[config.mk]
export PLATFORM = asap7
export DESIGN_NAME = level_interleave_stream_flat
export DESIGN_NICKNAME = d
export VERILOG_FILES = /design/src/rtl/level_interleave_stream_pkg.sv /design/src/rtl/level_interleave_stream_if.sv /design/src/rtl/level_interleave_stream_plane_interleave.sv /design/src/rtl/level_interleave_stream.sv /design/src/flat_wrapper.sv
export SDC_FILE = /design/constraint.sdc
export NUM_CORES = 1
export LEC_CHECK = 0
export BUFFER_PORTS_ARGS = -buffer_cell BUFx2_ASAP7_75t_R
export CELL_PAD_IN_SITES_DETAIL_PLACEMENT = 0
export CELL_PAD_IN_SITES_GLOBAL_PLACEMENT = 1
export CORE_UTILIZATION = 48
export CORNER = BC
export DETAILED_ROUTE_END_ITERATION = 8
export GPL_ROUTABILITY_DRIVEN = 1
export PLACE_DENSITY = 0.84
export SLEW_MARGIN = 20
export SYNTH_ARGS = -nofsm -noshare
export SYNTH_HDL_FRONTEND = slang
export SYNTH_HIERARCHICAL = 1
export SYNTH_MINIMUM_KEEP_SIZE = 0
export SYNTH_SLANG_ARGS = --single-unit
[constraint.sdc]
# times in ps, capacitances in fF
create_clock -name clk -period 370 [get_ports clk]
set_input_delay 0 -clock clk [delete_from_list [all_inputs] [get_ports clk]]
set_output_delay 0 -clock clk [all_outputs]
set_load 1 [all_outputs]
[src/rtl/level_interleave_stream_pkg.sv]
// Shared helpers for the bit-plane re-interleaver: counter sizing, bit mapping and
// the framing-error cause codes.
package level_interleave_stream_pkg;

   typedef enum logic [1:0] {
      ERR_NONE         = 2'd0,
      ERR_EARLY_LAST   = 2'd1,
      ERR_MISSING_LAST = 2'd2
   } err_cause_e;

   function automatic int lvl_width(input int levels);
      int w;
      w = $clog2(levels);
      return (w < 1) ? 1 : w;
   endfunction

   function automatic int bit_index(input int levels, input int i, input int l);
      return levels * i + l;
   endfunction

endpackage

[src/rtl/level_interleave_stream_if.sv]
// Plane-in / word-out handshake bundle for level_interleave_stream.
interface level_interleave_stream_if #(
   parameter int binary_levels = 2,
   parameter int simd_width    = 32
);
   logic [simd_width-1:0]               in_data;
   logic                                in_valid;
   logic                                in_ready;
   logic                                in_last;
   logic [simd_width*binary_levels-1:0] out_data;
   logic                                out_valid;
   logic                                out_ready;
   logic                                err;

   modport master (
      output in_data, in_valid, in_last, out_ready,
      input  in_ready, out_data, out_valid, err
   );

   modport slave (
      input  in_data, in_valid, in_last, out_ready,
      output in_ready, out_data, out_valid, err
   );
endinterface

[src/rtl/level_interleave_stream_plane_interleave.sv]
// Combinational map of binary_levels bit-planes into one element-interleaved word.
module plane_interleave
   import level_interleave_stream_pkg::*;
#(
   parameter int binary_levels = 2,
   parameter int simd_width    = 32
) (
   input  logic [binary_levels-1:0][simd_width-1:0] planes,
   output logic [simd_width*binary_levels-1:0]      word
);
   always_comb begin
      word = '0;
      for (int i = 0; i < simd_width; i++) begin
         for (int l = 0; l < binary_levels; l++) begin
            word[bit_index(binary_levels, i, l)] = planes[l][i];
         end
      end
   end
endmodule

[src/rtl/level_interleave_stream.sv]
// Streaming bit-plane re-interleaver: collects binary_levels planes, emits one packed word.
// Optional framing check on in_last enabled by `define LEVEL_INTERLEAVE_LAST_CHECK_EN.
module level_interleave_stream
   import level_interleave_stream_pkg::*;
#(
   parameter int binary_levels = 2,
   parameter int simd_width    = 32
) (
   input logic                      clk,
   input logic                      rst,
   level_interleave_stream_if.slave bus
);
   localparam int LW = lvl_width(binary_levels);
   localparam logic [LW-1:0] LAST_LVL = LW'(binary_levels - 1);

   logic [LW-1:0]                             lvl, lvl_nxt;
   logic [binary_levels-2:0][simd_width-1:0]  acc;
   logic [binary_levels-1:0][simd_width-1:0]  planes;
   logic [simd_width*binary_levels-1:0]       word, out_data;
   logic                                      out_valid, out_valid_nxt;
   logic                                      in_ready, accept, is_final, early_last;

   assign is_final = (lvl == LAST_LVL);
   // Only the final plane needs room in the output register.
   assign in_ready = !is_final || !out_valid || bus.out_ready;
   assign accept   = bus.in_valid && in_ready;

`ifdef LEVEL_INTERLEAVE_LAST_CHECK_EN
   logic err;
   assign early_last = accept && !is_final && bus.in_last;

   always_ff @(posedge clk or posedge rst) begin
      if (rst) err <= 1'b0;
      else     err <= early_last || (accept && is_final && !bus.in_last);
   end
   assign bus.err = err;
`else
   logic unused_in_last;
   assign unused_in_last = bus.in_last;
   assign early_last     = 1'b0;
   assign bus.err        = 1'b0;
`endif

   always_comb begin
      for (int k = 0; k < binary_levels - 1; k++) planes[k] = acc[k];
      planes[binary_levels-1] = bus.in_data;
   end

   plane_interleave #(
      .binary_levels(binary_levels),
      .simd_width   (simd_width)
   ) u_interleave (
      .planes(planes),
      .word  (word)
   );

   always_comb begin
      lvl_nxt       = lvl;
      out_valid_nxt = out_valid;
      if (out_valid && bus.out_ready) out_valid_nxt = 1'b0;
      if (accept) begin
         if (is_final || early_last) lvl_nxt = '0;
         else                        lvl_nxt = lvl + LW'(1);
         if (is_final) out_valid_nxt = 1'b1;
      end
   end

   always_ff @(posedge clk or posedge rst) begin
      if (rst) begin
         lvl       <= '0;
         out_valid <= 1'b0;
      end else begin
         lvl       <= lvl_nxt;
         out_valid <= out_valid_nxt;
      end
   end

   // Accumulator slots are overwritten in place; never cleared between words.
   always_ff @(posedge clk or posedge rst) begin
      if (rst) begin
         acc      <= '0;
         out_data <= '0;
      end else if (accept) begin
         if (is_final) begin
            out_data <= word;
         end else begin
            for (int k = 0; k < binary_levels - 1; k++) begin
               if (lvl == LW'(k)) acc[k] <= bus.in_data;
            end
         end
      end
   end

   assign bus.in_ready  = in_ready;
   assign bus.out_valid = out_valid;
   assign bus.out_data  = out_data;
endmodule

[src/flat_wrapper.sv]
// flat-port wrapper written by rule: the top's interface ports become plain ports
module level_interleave_stream_flat import level_interleave_stream_pkg::*;
#(
   parameter int binary_levels = 2,
   parameter int simd_width    = 32
)
  (clk, rst, bus_in_data, bus_in_valid, bus_in_last, bus_out_ready, bus_in_ready, bus_out_data, bus_out_valid, bus_err);
  level_interleave_stream_if #(.binary_levels(binary_levels), .simd_width(simd_width)) bus_i ();
  input logic clk;
  input logic rst;
  input wire logic [$bits(bus_i.in_data)-1:0] bus_in_data;
  input wire logic [$bits(bus_i.in_valid)-1:0] bus_in_valid;
  input wire logic [$bits(bus_i.in_last)-1:0] bus_in_last;
  input wire logic [$bits(bus_i.out_ready)-1:0] bus_out_ready;
  output wire logic [$bits(bus_i.in_ready)-1:0] bus_in_ready;
  output wire logic [$bits(bus_i.out_data)-1:0] bus_out_data;
  output wire logic [$bits(bus_i.out_valid)-1:0] bus_out_valid;
  output wire logic [$bits(bus_i.err)-1:0] bus_err;
  assign bus_i.in_data = bus_in_data;
  assign bus_i.in_valid = bus_in_valid;
  assign bus_i.in_last = bus_in_last;
  assign bus_i.out_ready = bus_out_ready;
  assign bus_in_ready = bus_i.in_ready;
  assign bus_out_data = bus_i.out_data;
  assign bus_out_valid = bus_i.out_valid;
  assign bus_err = bus_i.err;
  level_interleave_stream #(.binary_levels(binary_levels), .simd_width(simd_width)) u_core (.clk(clk), .rst(rst), .bus(bus_i));
endmodule
Word-level counts from Yosys, hierarchy flattened
Index checks and enable logic that the tools add are counted.
- register bits after elaboration: 98
- bits of input ports: 37
- output and inout port bits: 67
- add/subtract/negate cells: 1
- muxes and demuxes: 4
- bitwise operators: 1
- reductions and logical operators: 8
- operators with widths (operator ; number):
    1-bit two-way mux ; 4
    2-bit AND reduction ; 2
    1-bit logical AND ; 2
    1-bit zero test ; 2
    1-bit logical OR ; 2
    1-bit adder, second input constant ; 1
    1-bit NOT ; 1

Logic depth before layout (Yosys ltp)
Gate-level depths: netlist of the first run.
- depth after elaboration: 5
- depth in mapped cells: 6
- gate-level depth less buffers: 3

Modules after synthesis
The synthesis of the first run kept the hierarchy.
- modules (own cells, without submodules) (module ; times used ; cells each ; area each (µm²) ; sequential area each (µm²)):
    level_interleave_stream ; 1 ; 434 ; 64.560 ; 37.150
    plane_interleave ; 1 ; 64 ; 4.666 ; 0.000

Worst setup path before layout of the first run
OpenSTA, ideal clock, no wires.
- path kind: reg-to-reg
- start point: register u_core.out_valid (netlist: u_core/bus.out_valid)
- end point: register u_core.out_data[10] (netlist: u_core/bus.out_data[10])
- library setup time: 5.2 ps
- data arrival time: 141.5 ps
- data required time: 364.8 ps
- setup slack: 223.3 ps
- stages on the path, launching flop included: 6
- buffers on the path: 2
- cell sequence: DFFASRHQNx1 -> NOR2x1 -> BUFx3 -> BUFx2 -> OR4x1 -> OA21x2
- longest elaborated chain between the ends: 5
- ends and longest elaborated chain (element ; RTL line ; text):
    start: declaration ; level_interleave_stream.sv:20 ; logic out_valid, out_valid_nxt;
    start signal: assignment ; level_interleave_stream.sv:74 ; out_valid <= out_valid_nxt;
    1-bit zero test ; level_interleave_stream.sv:25 ; assign in_ready = !is_final || !out_valid || bus.out_ready;
    1-bit logical OR (2 in a row) ; level_interleave_stream.sv:25 ;
    1-bit logical AND ; level_interleave_stream.sv:26 ; assign accept = bus.in_valid && in_ready;
    2-bit AND reduction (no source line) ; n/a ;
    end signal: assignment ; level_interleave_stream.sv:85 ; out_data <= word;
    end: declaration ; level_interleave_stream.sv:19 ; logic [simd_width*binary_levels-1:0] word, out_data;
No other way between the ends.
A chain may end at the register's enable or synchronous reset.

Worst setup path in the final report of the first run
- start point: register u_core.lvl (netlist: u_core/is_final)
- end point: register u_core/acc[14] (netlist bit)
- longest elaborated chain between the ends: 5
- ends and longest elaborated chain (element ; RTL line ; text):
    start: declaration ; level_interleave_stream.sv:16 ; logic [LW-1:0] lvl, lvl_nxt;
    start signal: assignment ; level_interleave_stream.sv:73 ; lvl <= lvl_nxt;
    1-bit zero test ; level_interleave_stream.sv:25 ;
    1-bit logical OR (2 in a row) ; level_interleave_stream.sv:25 ;
    1-bit logical AND ; level_interleave_stream.sv:26 ;
    2-bit AND reduction (no source line) * ; n/a ;
    end signal: indexed assignment ; level_interleave_stream.sv:88 ; if (lvl == LW'(k)) acc[k] <= bus.in_data;
    end: declaration ; level_interleave_stream.sv:17 ; logic [binary_levels-2:0][simd_width-1:0] acc;
Mark *: on every way between the ends. The rest lies on a longest branch, timed or not.

==> results.py, run 1 <==
metrics = {
    "cells_and_area": {
        "diodes": 0,
        "area_delta_synth_final_pct": 26.6,
        "drive_gt1_frac": 0.472,
        "layout.nets": 781,
        "n_fill_cell": 755,
        "utilization": 0.618,
        "fin_cells": 836,
    },
    "critical_path": {
        "critPathMaxStageDelay_ps": 90,
        "r2r_cells": 4,
        "critPathLaunchType": "flop",
        "path_class": "reg2reg",
        "r2r_end": "u_core/acc[14]$_DFFE_PP0P_",
        "critical_path.max_fanout": 64,
        "critPathArrivalTime_ps": 317,
        "cp_top_family": "simple AND/OR/NAND/NOR gates",
        "path_cells": "BUFx3, NAND2x2, OA21x2, BUFx2",
        "cp_num_buf_inv": 2,
        "required_ps": 406,
        "critical-path-slowest-cell": "NAND2x2",
        "rr_startpoint": "u_core/is_final$_DFFE_PP0P_",
        "cp-end-kind": "flop",
        "rrSetupSlack_ps": 89,
    },
    "min_path": {
        "hold_start": "bus_in_valid",
        "whs_endpoint": "u_core/bus.out_valid$_DFF_PP0_",
        "whs_path_depth": 5,
        "hold_path_class": "in2reg",
    },
    "grt": {
        "grt_pass1_vias": 4945,
        "grt_max_degree": 66,
        "grt_use_total": 0.0915,
        "overflow": 0,
        "grt_pass1_wl_um": 2300,
    },
    "logic_synthesis": {
        "syn_avg_cell_area_sq_um": 0.139,
        "synth.top_cells.by_area": "DFFASRHQNx1 54%, OA21x2 14%, BUFx2 9.6%",
        "synthCells": 498,
        "synthDominantCellAreaShare": 0.537,
        "synth-compound-area-share": 0.146,
        "async_reset_ff_frac": 1.00,
        "synth_xor_xnor_area_share": 0,
        "synthDistinctLibCells": 17,
        "yosysTopAreaCell": "DFFASRHQNx1",
        "synth_comb_area_leader": "buffers and inverters",
        "yosysWarnings": 34,
        "synth-simple-area-share": 0.139,
        "ys.flop_type": "DFFASRHQNx1",
        "yosysSeqAreaShare": 0.537,
        "synth_fa_ha_area_frac": 0,
        "syn_area_sq_um": 69.2,
        "synth_seq_cells": 98,
    },
    "detailed_routing": {
        "viasPerCell": 6.19,
        "routedWlPerCell_um": 1.71,
        "vias": 5175,
        "drt_wl_total_um": 1430,
        "drc": 0,
        "antenna_left": 0,
        "drt_iter0_markers": 128,
        "firstDrtPassIters": 4,
    },
    "sta": {
        "drv_slew": 0,
        "holdWs_ps": 2.22,
        "final.setup.tns_ps": 0,
        "worstMarginPinSlew_ps": 262,
        "period_share": 0.760,
        "fmax_mhz": 3550,
        "rsz0062_at_grt": "no",
        "fin_skew_ps": 2.94,
        "period_minus_slack_ps": 281,
        "relSlewSlack": 0.181,
        "hold_viol_final": 0,
        "setup_violations": 0,
    },
    "clock_tree": {
        "worstSkewPairLatency_ps": 49,
        "cts.sinks": 98,
        "cts_root_buf": "BUFx4",
        "cts_tree": "done",
        "htreeDepth": 3,
        "clkTransAtPathRegs_ps": 21,
        "cts_buffers": 9,
        "cts.path.max_buffers": 2,
    },
    "floorplan": {
        "fp.coreArea_sq_um": 142,
        "die_w_um": 14.0,
        "start_util": 0.488,
        "ioPinCount": 104,
        "dieHeight_um": 14.0,
        "die_area_sq_um": 196,
        "row_count": 44,
    },
    "power_and_ir_drop": {
        "p_per_area_nw_per_um2": 17100,
        "p_total_uw": 1500,
        "p_leak_uw": 0.0420,
        "ir_drop_mv": 3.59,
    },
    "placement": {
        "dp_hpwl_um": 800,
        "io_buffer_count": 101,
        "gp_congestion": 0.522,
        "dp.cells": 689,
    },
    "flow_run": {
        "cap_violations": 0,
    },
    "outcome": {
        "status": "finished, final reports clean",
    },
}
[worst max-delay path by stage]
stage                                 from                          to  depth (start not counted)
2_1_floorplan                          rst   u_core/acc[0]$_DFFE_PP0P_                          1
3_3_place_gp   u_core/is_final$_DFFE_PP0P_  u_core/acc[16]$_DFFE_PP0P_                          3
3_5_place_dp   u_core/is_final$_DFFE_PP0P_  u_core/acc[19]$_DFFE_PP0P_                          3
4_1_cts        u_core/is_final$_DFFE_PP0P_  u_core/acc[19]$_DFFE_PP0P_                          4
5_1_grt        u_core/is_final$_DFFE_PP0P_  u_core/acc[16]$_DFFE_PP0P_                          4
6_report       u_core/is_final$_DFFE_PP0P_  u_core/acc[14]$_DFFE_PP0P_                          4
[cells in the mapped netlist, types with 2 or more instances]
master / n
BUFx3: 2
NAND2x1: 32
INVx1: 99
DFFASRHQNx1: 98
OR4x1: 64
OA21x2: 96
BUFx6f: 7
BUFx2: 91
[what timing repair did]
action	4_1_cts	5_1_grt
setup buffers	0	0
resized for setup	0	0
hold endpoints to repair	109	1
hold buffers	131	1
[tightest hold or removal path: stages]
cell,delay [ps]
BUFx2,10
BUFx2,15
BUFx2,14
AO21x1,13
BUFx2,13
[report_power, final]
group | internal (uW) | total (uW) | switching [uW] | leakage (uW)
Clock | 118 | 245 | 128 | 0.00146
Sequential | 592 | 653 | 60.5 | 0.0121
Combinational | 332 | 598 | 266 | 0.0284
Total | 1040 | 1500 | 454 | 0.0420
[placed cells by master (no fill, tap or decap)]
| master | n |
|---|---|
| OA21x2 | 96 |
| BUFx6f | 3 |
| BUFx3 | 2 |
| INVx3 | 1 |
| OR3x1 | 1 |
| NAND2x1 | 32 |
| NOR2x1 | 1 |
| AOI21x1 | 1 |
| BUFx4 | 9 |
| OR4x1 | 64 |
| DFFASRHQNx1 | 98 |
| TIELOx1 | 1 |
| NAND2x2 | 1 |
| TIEHIx1 | 98 |
| AO21x1 | 1 |
| INVx1 | 98 |
| BUFx8 | 3 |
| OA211x2 | 1 |
| BUFx12 | 1 |
| INVx2 | 2 |
| BUFx2 | 234 |
[cell families after synthesis]
logic type / Yosys count
other cells: 2
buf+inv: 200
flops: 98
compound gates: 99
simple gates: 99
[flip-flops by register name, summed over array words and instances (netlist names)]
name                  flops
u_core/bus.out_data      64
u_core/acc               32
u_core/bus.out_valid      1
u_core/is_final           1
[routing by layer]
metal  global-route usage  vias up  wire (um)
M7                      0        -          0
M6                      0        0          0
M5                 0.0325        0         54
M4                 0.0303       60        145
M3                  0.184      351        704
M2                  0.203     2848        525
M1                      -     1916          -
[stage by stage]
| stage | setup WS [ps] | cell area (sq um) |
|---|---|---|
| 2_1_floorplan | 190 | 73.5 |
| 3_3_place_gp | 128 | 76.2 |
| 3_5_place_dp | 126 | 76.2 |
| 4_1_cts | 108 | 87.6 |
| 5_1_grt | 93.0 | 87.6 |
| 6_report | 88.6 | 87.6 |
[final cells by class]
type / instances / area [sq um] / area share
Sequential cell: 98 / 37.1 / 0.424
Timing Repair Buffer: 238 / 17.6 / 0.201
Inverter: 100 / 4.40 / 0.0502
Clock inverter: 1 / 0.0729 / 0.000832
Tap cell: 88 / 2.57 / 0.0293
Tie cell: 99 / 4.33 / 0.0494
Clock buffer: 14 / 1.75 / 0.0200
Multi-Input combinational cell: 198 / 19.8 / 0.226
Power figures use the tool's default switching activity.
==> run 2, diff against run 1 <==
- CORE_UTILIZATION: 48 -> 44
- PLACE_DENSITY: 0.84 -> 0.78
- clock period: 370 -> 260 ps (I/O delays scaled with it)
==> run 2 against run 1 <==
Net effect:
- the run now ends with hold timing unresolved
- global-route usage down 0.59 points
- highest routed layer unchanged
- combinational power up 41%
- clock-buffer cell count shrank 1
- largest power group unchanged
==> results.py, run 2 (synthesized netlist as in run 1, its figures left out) <==
metrics = {
    "outcome": {
        "status": "complete, but fails checks",
        "violations": "hold timing",
    },
    "grt": {
        "grt_max_degree": 66,
        "grt_pass1_vias": 5083,
        "grt_use_total": 0.0856,
        "grt_pass1_wl_um": 2360,
        "overflow": 0,
    },
    "clock_tree": {
        "cts.path.max_buffers": 2,
        "cts.sinks": 98,
        "worstSkewPairLatency_ps": 49,
        "htreeDepth": 3,
        "cts_root_buf": "BUFx4",
        "clkTransAtPathRegs_ps": 21,
        "postCtsSetupRepairBufs": 0,
        "cts_tree": "done",
        "cts_buffers": 9,
    },
    "critical_path": {
        "path_cells": "NOR2x1, BUFx3, OR4x1, OA21x2",
        "path_class": "reg2reg",
        "critPathMaxStageDelay_ps": 55,
        "rr_startpoint": "u_core/bus.out_valid$_DFF_PP0_",
        "critPathArrivalTime_ps": 225,
        "r2r_cells": 4,
        "cp_num_buf_inv": 1,
        "cp_top_family": "buffers and inverters",
        "rrSetupSlack_ps": 71,
        "critPathLaunchType": "flop",
        "r2r_end": "u_core/bus.out_data[29]$_DFFE_PP0P_",
        "path_depth": 4,
        "critical-path-slowest-cell": "BUFx3",
        "required_ps": 296,
        "critical_path.max_fanout": 65,
        "cp-end-kind": "flop",
    },
    "detailed_routing": {
        "firstDrtPassIters": 4,
        "drt_iter0_markers": 111,
        "routedWlPerCell_um": 1.69,
        "viasPerCell": 6.06,
        "antenna_left": 0,
        "vias": 5141,
        "drc": 0,
        "drt_wl_total_um": 1440,
    },
    "flow_run": {
        "cap_violations": 0,
    },
    "floorplan": {
        "fp.coreArea_sq_um": 155,
        "ioPinCount": 104,
        "start_util": 0.447,
        "die_w_um": 14.5,
        "dieHeight_um": 14.5,
        "die_area_sq_um": 211,
        "row_count": 46,
    },
    "cells_and_area": {
        "largest_register_ffs": 64,
        "final_cell_mix": "236 x BUFx2, 98 x INVx1, 98 x DFFASRHQNx1, 98 x TIEHIx1, 96 x OA21x2",
        "diodes": 0,
        "regMostFlops": "u_core/bus.out_data",
        "final_common_cell": "BUFx2",
        "layout.nets": 789,
        "utilization": 0.570,
        "reg_top3": "u_core/bus.out_data (64), u_core/acc (32)",
        "area_delta_synth_final_pct": 27.5,
        "drive_gt1_frac": 0.478,
    },
    "sta": {
        "worst_slack_ps": 71.0,
        "period_share": 0.727,
        "period_minus_slack_ps": 189,
        "final.setup.tns_ps": 0,
        "drv_slew": 0,
        "worstMarginPinSlew_ps": 126,
        "holdWs_ps": -0.172,
        "hold_viol_final": 3,
        "relSlewSlack": 0.605,
        "rsz0062_at_grt": "no",
        "fin_skew_ps": 3.39,
        "fmax_mhz": 5290,
        "setup_violations": 0,
    },
    "power_and_ir_drop": {
        "pwr-share-clk": 0.166,
        "p_per_area_nw_per_um2": 24100,
        "swShare": 0.307,
        "p_seq_frac": 0.437,
        "intPower_uw": 1480,
        "p_leak_uw": 0.0424,
        "switchingPower_uw": 653,
        "ir_drop_mv": 5.38,
        "power_frac_comb": 0.397,
    },
    "min_path": {
        "hold_path_class": "in2async",
    },
    "placement": {
        "dpl_worst_slack_ps": 81.5,
        "dp_hpwl_um": 852,
        "gp_congestion": 0.533,
        "io_buffer_count": 101,
    },
}
run 2: power groups by stage:
stage	clock [uW]	combinational [uW]	sequential, uW
after floorplan	0	623	942
after global placement	0	742	946
after detailed placement	0	746	948
after CTS	359	847	931
after global routing	374	892	939
final	354	845	930
run 2: stage by stage:
step	power, uW	instances	area (sq um)
after floorplan	1570	595	73.5
after global placement	1690	699	76.7
after detailed placement	1690	699	76.7
after CTS	2140	849	88.3
after global routing	2200	849	88.3
final	2130	849	88.3
run 2: worst min-delay path: stages:
cell   delay, ps
BUFx2         10
BUFx2         12
BUFx2         13
INVx2          7
BUFx3         31
run 2: worst max path at each step:
stage	start	endpoint
after global routing	u_core/bus.out_valid$_DFF_PP0_	u_core/bus.out_data[29]$_DFFE_PP0P_
after floorplan	rst	u_core/acc[0]$_DFFE_PP0P_
final	u_core/bus.out_valid$_DFF_PP0_	u_core/bus.out_data[29]$_DFFE_PP0P_
after global placement	u_core/bus.out_valid$_DFF_PP0_	u_core/bus.out_data[29]$_DFFE_PP0P_
after CTS	u_core/is_final$_DFFE_PP0P_	u_core/acc[14]$_DFFE_PP0P_
after detailed placement	u_core/is_final$_DFFE_PP0P_	u_core/bus.out_data[45]$_DFFE_PP0P_
run 2: metal layers:
layer	share of wire	wire, um	GRT usage	vias to the layer above
M2	0.39	562	0.192	2854
M3	0.48	694	0.171	292
M7	0	0	0	-
M5	0.038	54	0.0311	0
M6	0	0	0	0
M4	0.086	124	0.0250	62
M1	-	-	-	1933
run 2: cell type report:
cell class,count,area (sq um)
Fill cell,857,66.6
Sequential cell,98,37.1
Multi-Input combinational cell,198,19.8
Timing Repair Buffer,246,18.1
Inverter,100,4.40
Tie cell,99,4.33
Tap cell,92,2.68
Clock buffer,13,1.63
Clock inverter,3,0.233
run 2: timing repair:
| action | 4_1_cts | 5_1_grt |
|---|---|---|
| endpoints found under the hold margin | 95 | 0 |
| gates resized for setup | 0 | 0 |
| hold buffers | 134 | 0 |
==> run 3, diff against run 2 <==
- CORE_UTILIZATION: 44 -> 40
- PLACE_DENSITY: 0.78 -> 0.75
- clock period: 260 -> 160 ps (I/O delays scaled with it)
==> run 3 against run 2 <==
Net effect:
- the flow finishes with violations (setup timing)
- clock power is 61% higher
- critical path type unchanged
- utilization fell by 4.0 points
- largest cell class unchanged
- design area up 2.1%
- sequential share of layout area fell by 0.88 points
- global-route usage shrank 0.63 points
- hold slack better by 2.7 ps
- combinational power is 57% higher
- highest routed layer unchanged
==> results.py, run 3 (synthesized netlist as in run 1, its figures left out) <==
metrics = {
    "critical_path": {
        "path_class": "reg2reg",
        "path_cells": "BUFx3, BUFx6f, OR4x1, OA21x2",
        "critical-path-slowest-cell": "DFFASRHQNx1",
        "rr_startpoint": "u_core/is_final$_DFFE_PP0P_",
        "critPathMaxStageDelay_ps": 49,
        "critical_path.max_fanout": 48,
        "r2r_end": "u_core/bus.out_data[8]$_DFFE_PP0P_",
        "cp_num_buf_inv": 2,
        "cp-end-kind": "flop",
        "critPathArrivalTime_ps": 223,
        "cp-startpoint": "u_core/is_final$_DFFE_PP0P_",
        "cp_top_family": "flip-flops",
        "required_ps": 205,
        "rrSetupSlack_ps": -17,
        "r2r_cells": 4,
        "critPathLaunchType": "flop",
    },
    "cells_and_area": {
        "regMostFlops": "u_core/bus.out_data",
        "largest_register_ffs": 64,
        "final_cell_mix": "236 x BUFx2, 98 x INVx1, 98 x DFFASRHQNx1, 98 x TIEHIx1, 96 x OA21x2",
        "drive_gt1_frac": 0.488,
        "area_delta_synth_final_pct": 30.3,
        "diodes": 0,
        "final_common_cell": "BUFx2",
        "layout.nets": 798,
        "reg_top3": "u_core/bus.out_data (64), u_core/acc (32)",
    },
    "grt": {
        "overflow": 0,
        "grt_max_degree": 49,
        "grt_use_total": 0.0793,
        "grt_pass1_vias": 5075,
        "grt_pass1_wl_um": 2360,
    },
    "detailed_routing": {
        "drc": 0,
        "vias": 5162,
        "drt_wl_total_um": 1460,
        "drt_iter0_markers": 179,
        "firstDrtPassIters": 4,
        "antenna_left": 0,
        "routedWlPerCell_um": 1.69,
        "viasPerCell": 6.00,
    },
    "outcome": {
        "status": "complete, but fails checks",
        "violations": "setup timing",
    },
    "sta": {
        "fmax_mhz": 5640,
        "worst_slack_ps": -17.5,
        "drv_slew": 0,
        "final.setup.tns_ps": -295,
        "setup_violations": 32,
        "period_share": 1.11,
        "fin_skew_ps": 2.39,
        "worstMarginPinSlew_ps": 103,
        "period_minus_slack_ps": 177,
        "relSlewSlack": 0.678,
        "hold_viol_final": 0,
        "rsz0062_at_grt": "yes",
    },
    "clock_tree": {
        "worstSkewPairLatency_ps": 48,
        "cts_root_buf": "BUFx4",
        "clkTransAtPathRegs_ps": 20,
        "cts_buffers": 9,
        "htreeDepth": 3,
        "cts.path.max_buffers": 2,
        "cts.sinks": 98,
        "cts_tree": "done",
    },
    "floorplan": {
        "die_area_sq_um": 230,
        "row_count": 48,
        "dieHeight_um": 15.2,
        "die_w_um": 15.2,
        "ioPinCount": 104,
        "fp.coreArea_sq_um": 170,
        "start_util": 0.407,
    },
    "placement": {
        "io_buffer_count": 101,
        "gp_congestion": 0.535,
        "dp_hpwl_um": 892,
        "dpl_worst_slack_ps": 9.62,
    },
    "power_and_ir_drop": {
        "p_leak_uw": 0.0442,
        "p_per_area_nw_per_um2": 37800,
        "ir_drop_mv": 8.14,
    },
    "min_path": {
        "whs_path_depth": 5,
        "hold_start": "bus_in_data[19]",
        "hold_path_class": "in2reg",
        "whs_endpoint": "u_core/acc[19]$_DFFE_PP0P_",
    },
    "flow_run": {
        "cap_violations": 0,
    },
}
==> run 3: cell count changes in the layout (fill, tap and decap cells not counted) <==
cell     delta
INVx3       -1
BUFx3       -2
BUFx4f      +1
BUFx6f      +8
NAND2x2     +3
NAND2x1     -3
BUFx12f     +2
INVx4       -1
BUFx12      -1
BUFx8       +2
==> run 3: how the worst max path moves through the flow <==
| stage | depth (start not counted) | end |
|---|---|---|
| 6_report | 4 | u_core/bus.out_data[8]$_DFFE_PP0P_ |
| 3_5_place_dp | 5 | u_core/acc[12]$_DFFE_PP0P_ |
| 3_3_place_gp | 5 | u_core/acc[16]$_DFFE_PP0P_ |
| 2_1_floorplan | 5 | u_core/bus.out_data[11]$_DFFE_PP0P_ |
| 4_1_cts | 5 | u_core/bus.out_data[27]$_DFFE_PP0P_ |
| 5_1_grt | 4 | u_core/bus.out_data[8]$_DFFE_PP0P_ |
==> run 3: layer usage <==
| layer | GRT usage | wire (um) |
|---|---|---|
| M2 | 0.181 | 581 |
| M3 | 0.154 | 682 |
| M4 | 0.0279 | 141 |
| M5 | 0.0269 | 53 |
| M6 | 0 | 0 |
| M7 | 0 | 0 |
==> run 3: repair_timing <==
action	CTS	global route
setup buffers	1	2
resized for setup	3	8
setup endpoints to repair	1	93
hold buffers	132	2
cloned	0	0
endpoints found under the hold margin	87	2
==> run 3: final cells by class <==
type	instances	area [sq um]
tap	96	2.80
sequential	98	37.1
timing repair buffer	255	19.7
inverter	100	4.40
fill	879	79.9
tie	99	4.33
clock buffer	14	1.75
multi-input combinational	198	19.9
clock inverter	1	0.0729
==> run 3: power by group <==
part | internal, uW | switching, uW
sequential | 1370 | 143
clock | 272 | 299
combinational | 733 | 598
total | 2370 | 1040
==> run 3: tightest hold or removal path, delay by kind of cell <==
kind / cells / cell delay (ps)
compound gates: 1 / 16
buf+inv: 4 / 48
==> run 3: per-stage QoR <==
step                      hold slack (ps)  cell area, sq um   util  total power, uW  cells
after global routing              -0.0615              90.2  0.530             3540    861
after floorplan                      2.33              73.5      -             2540    595
after global placement               17.0              77.8  0.458             2770    709
after CTS                          0.0259              89.4  0.526             3410    857
final                                2.52              90.2  0.530             3410    861
after detailed placement             17.5              77.8  0.458             2770    709
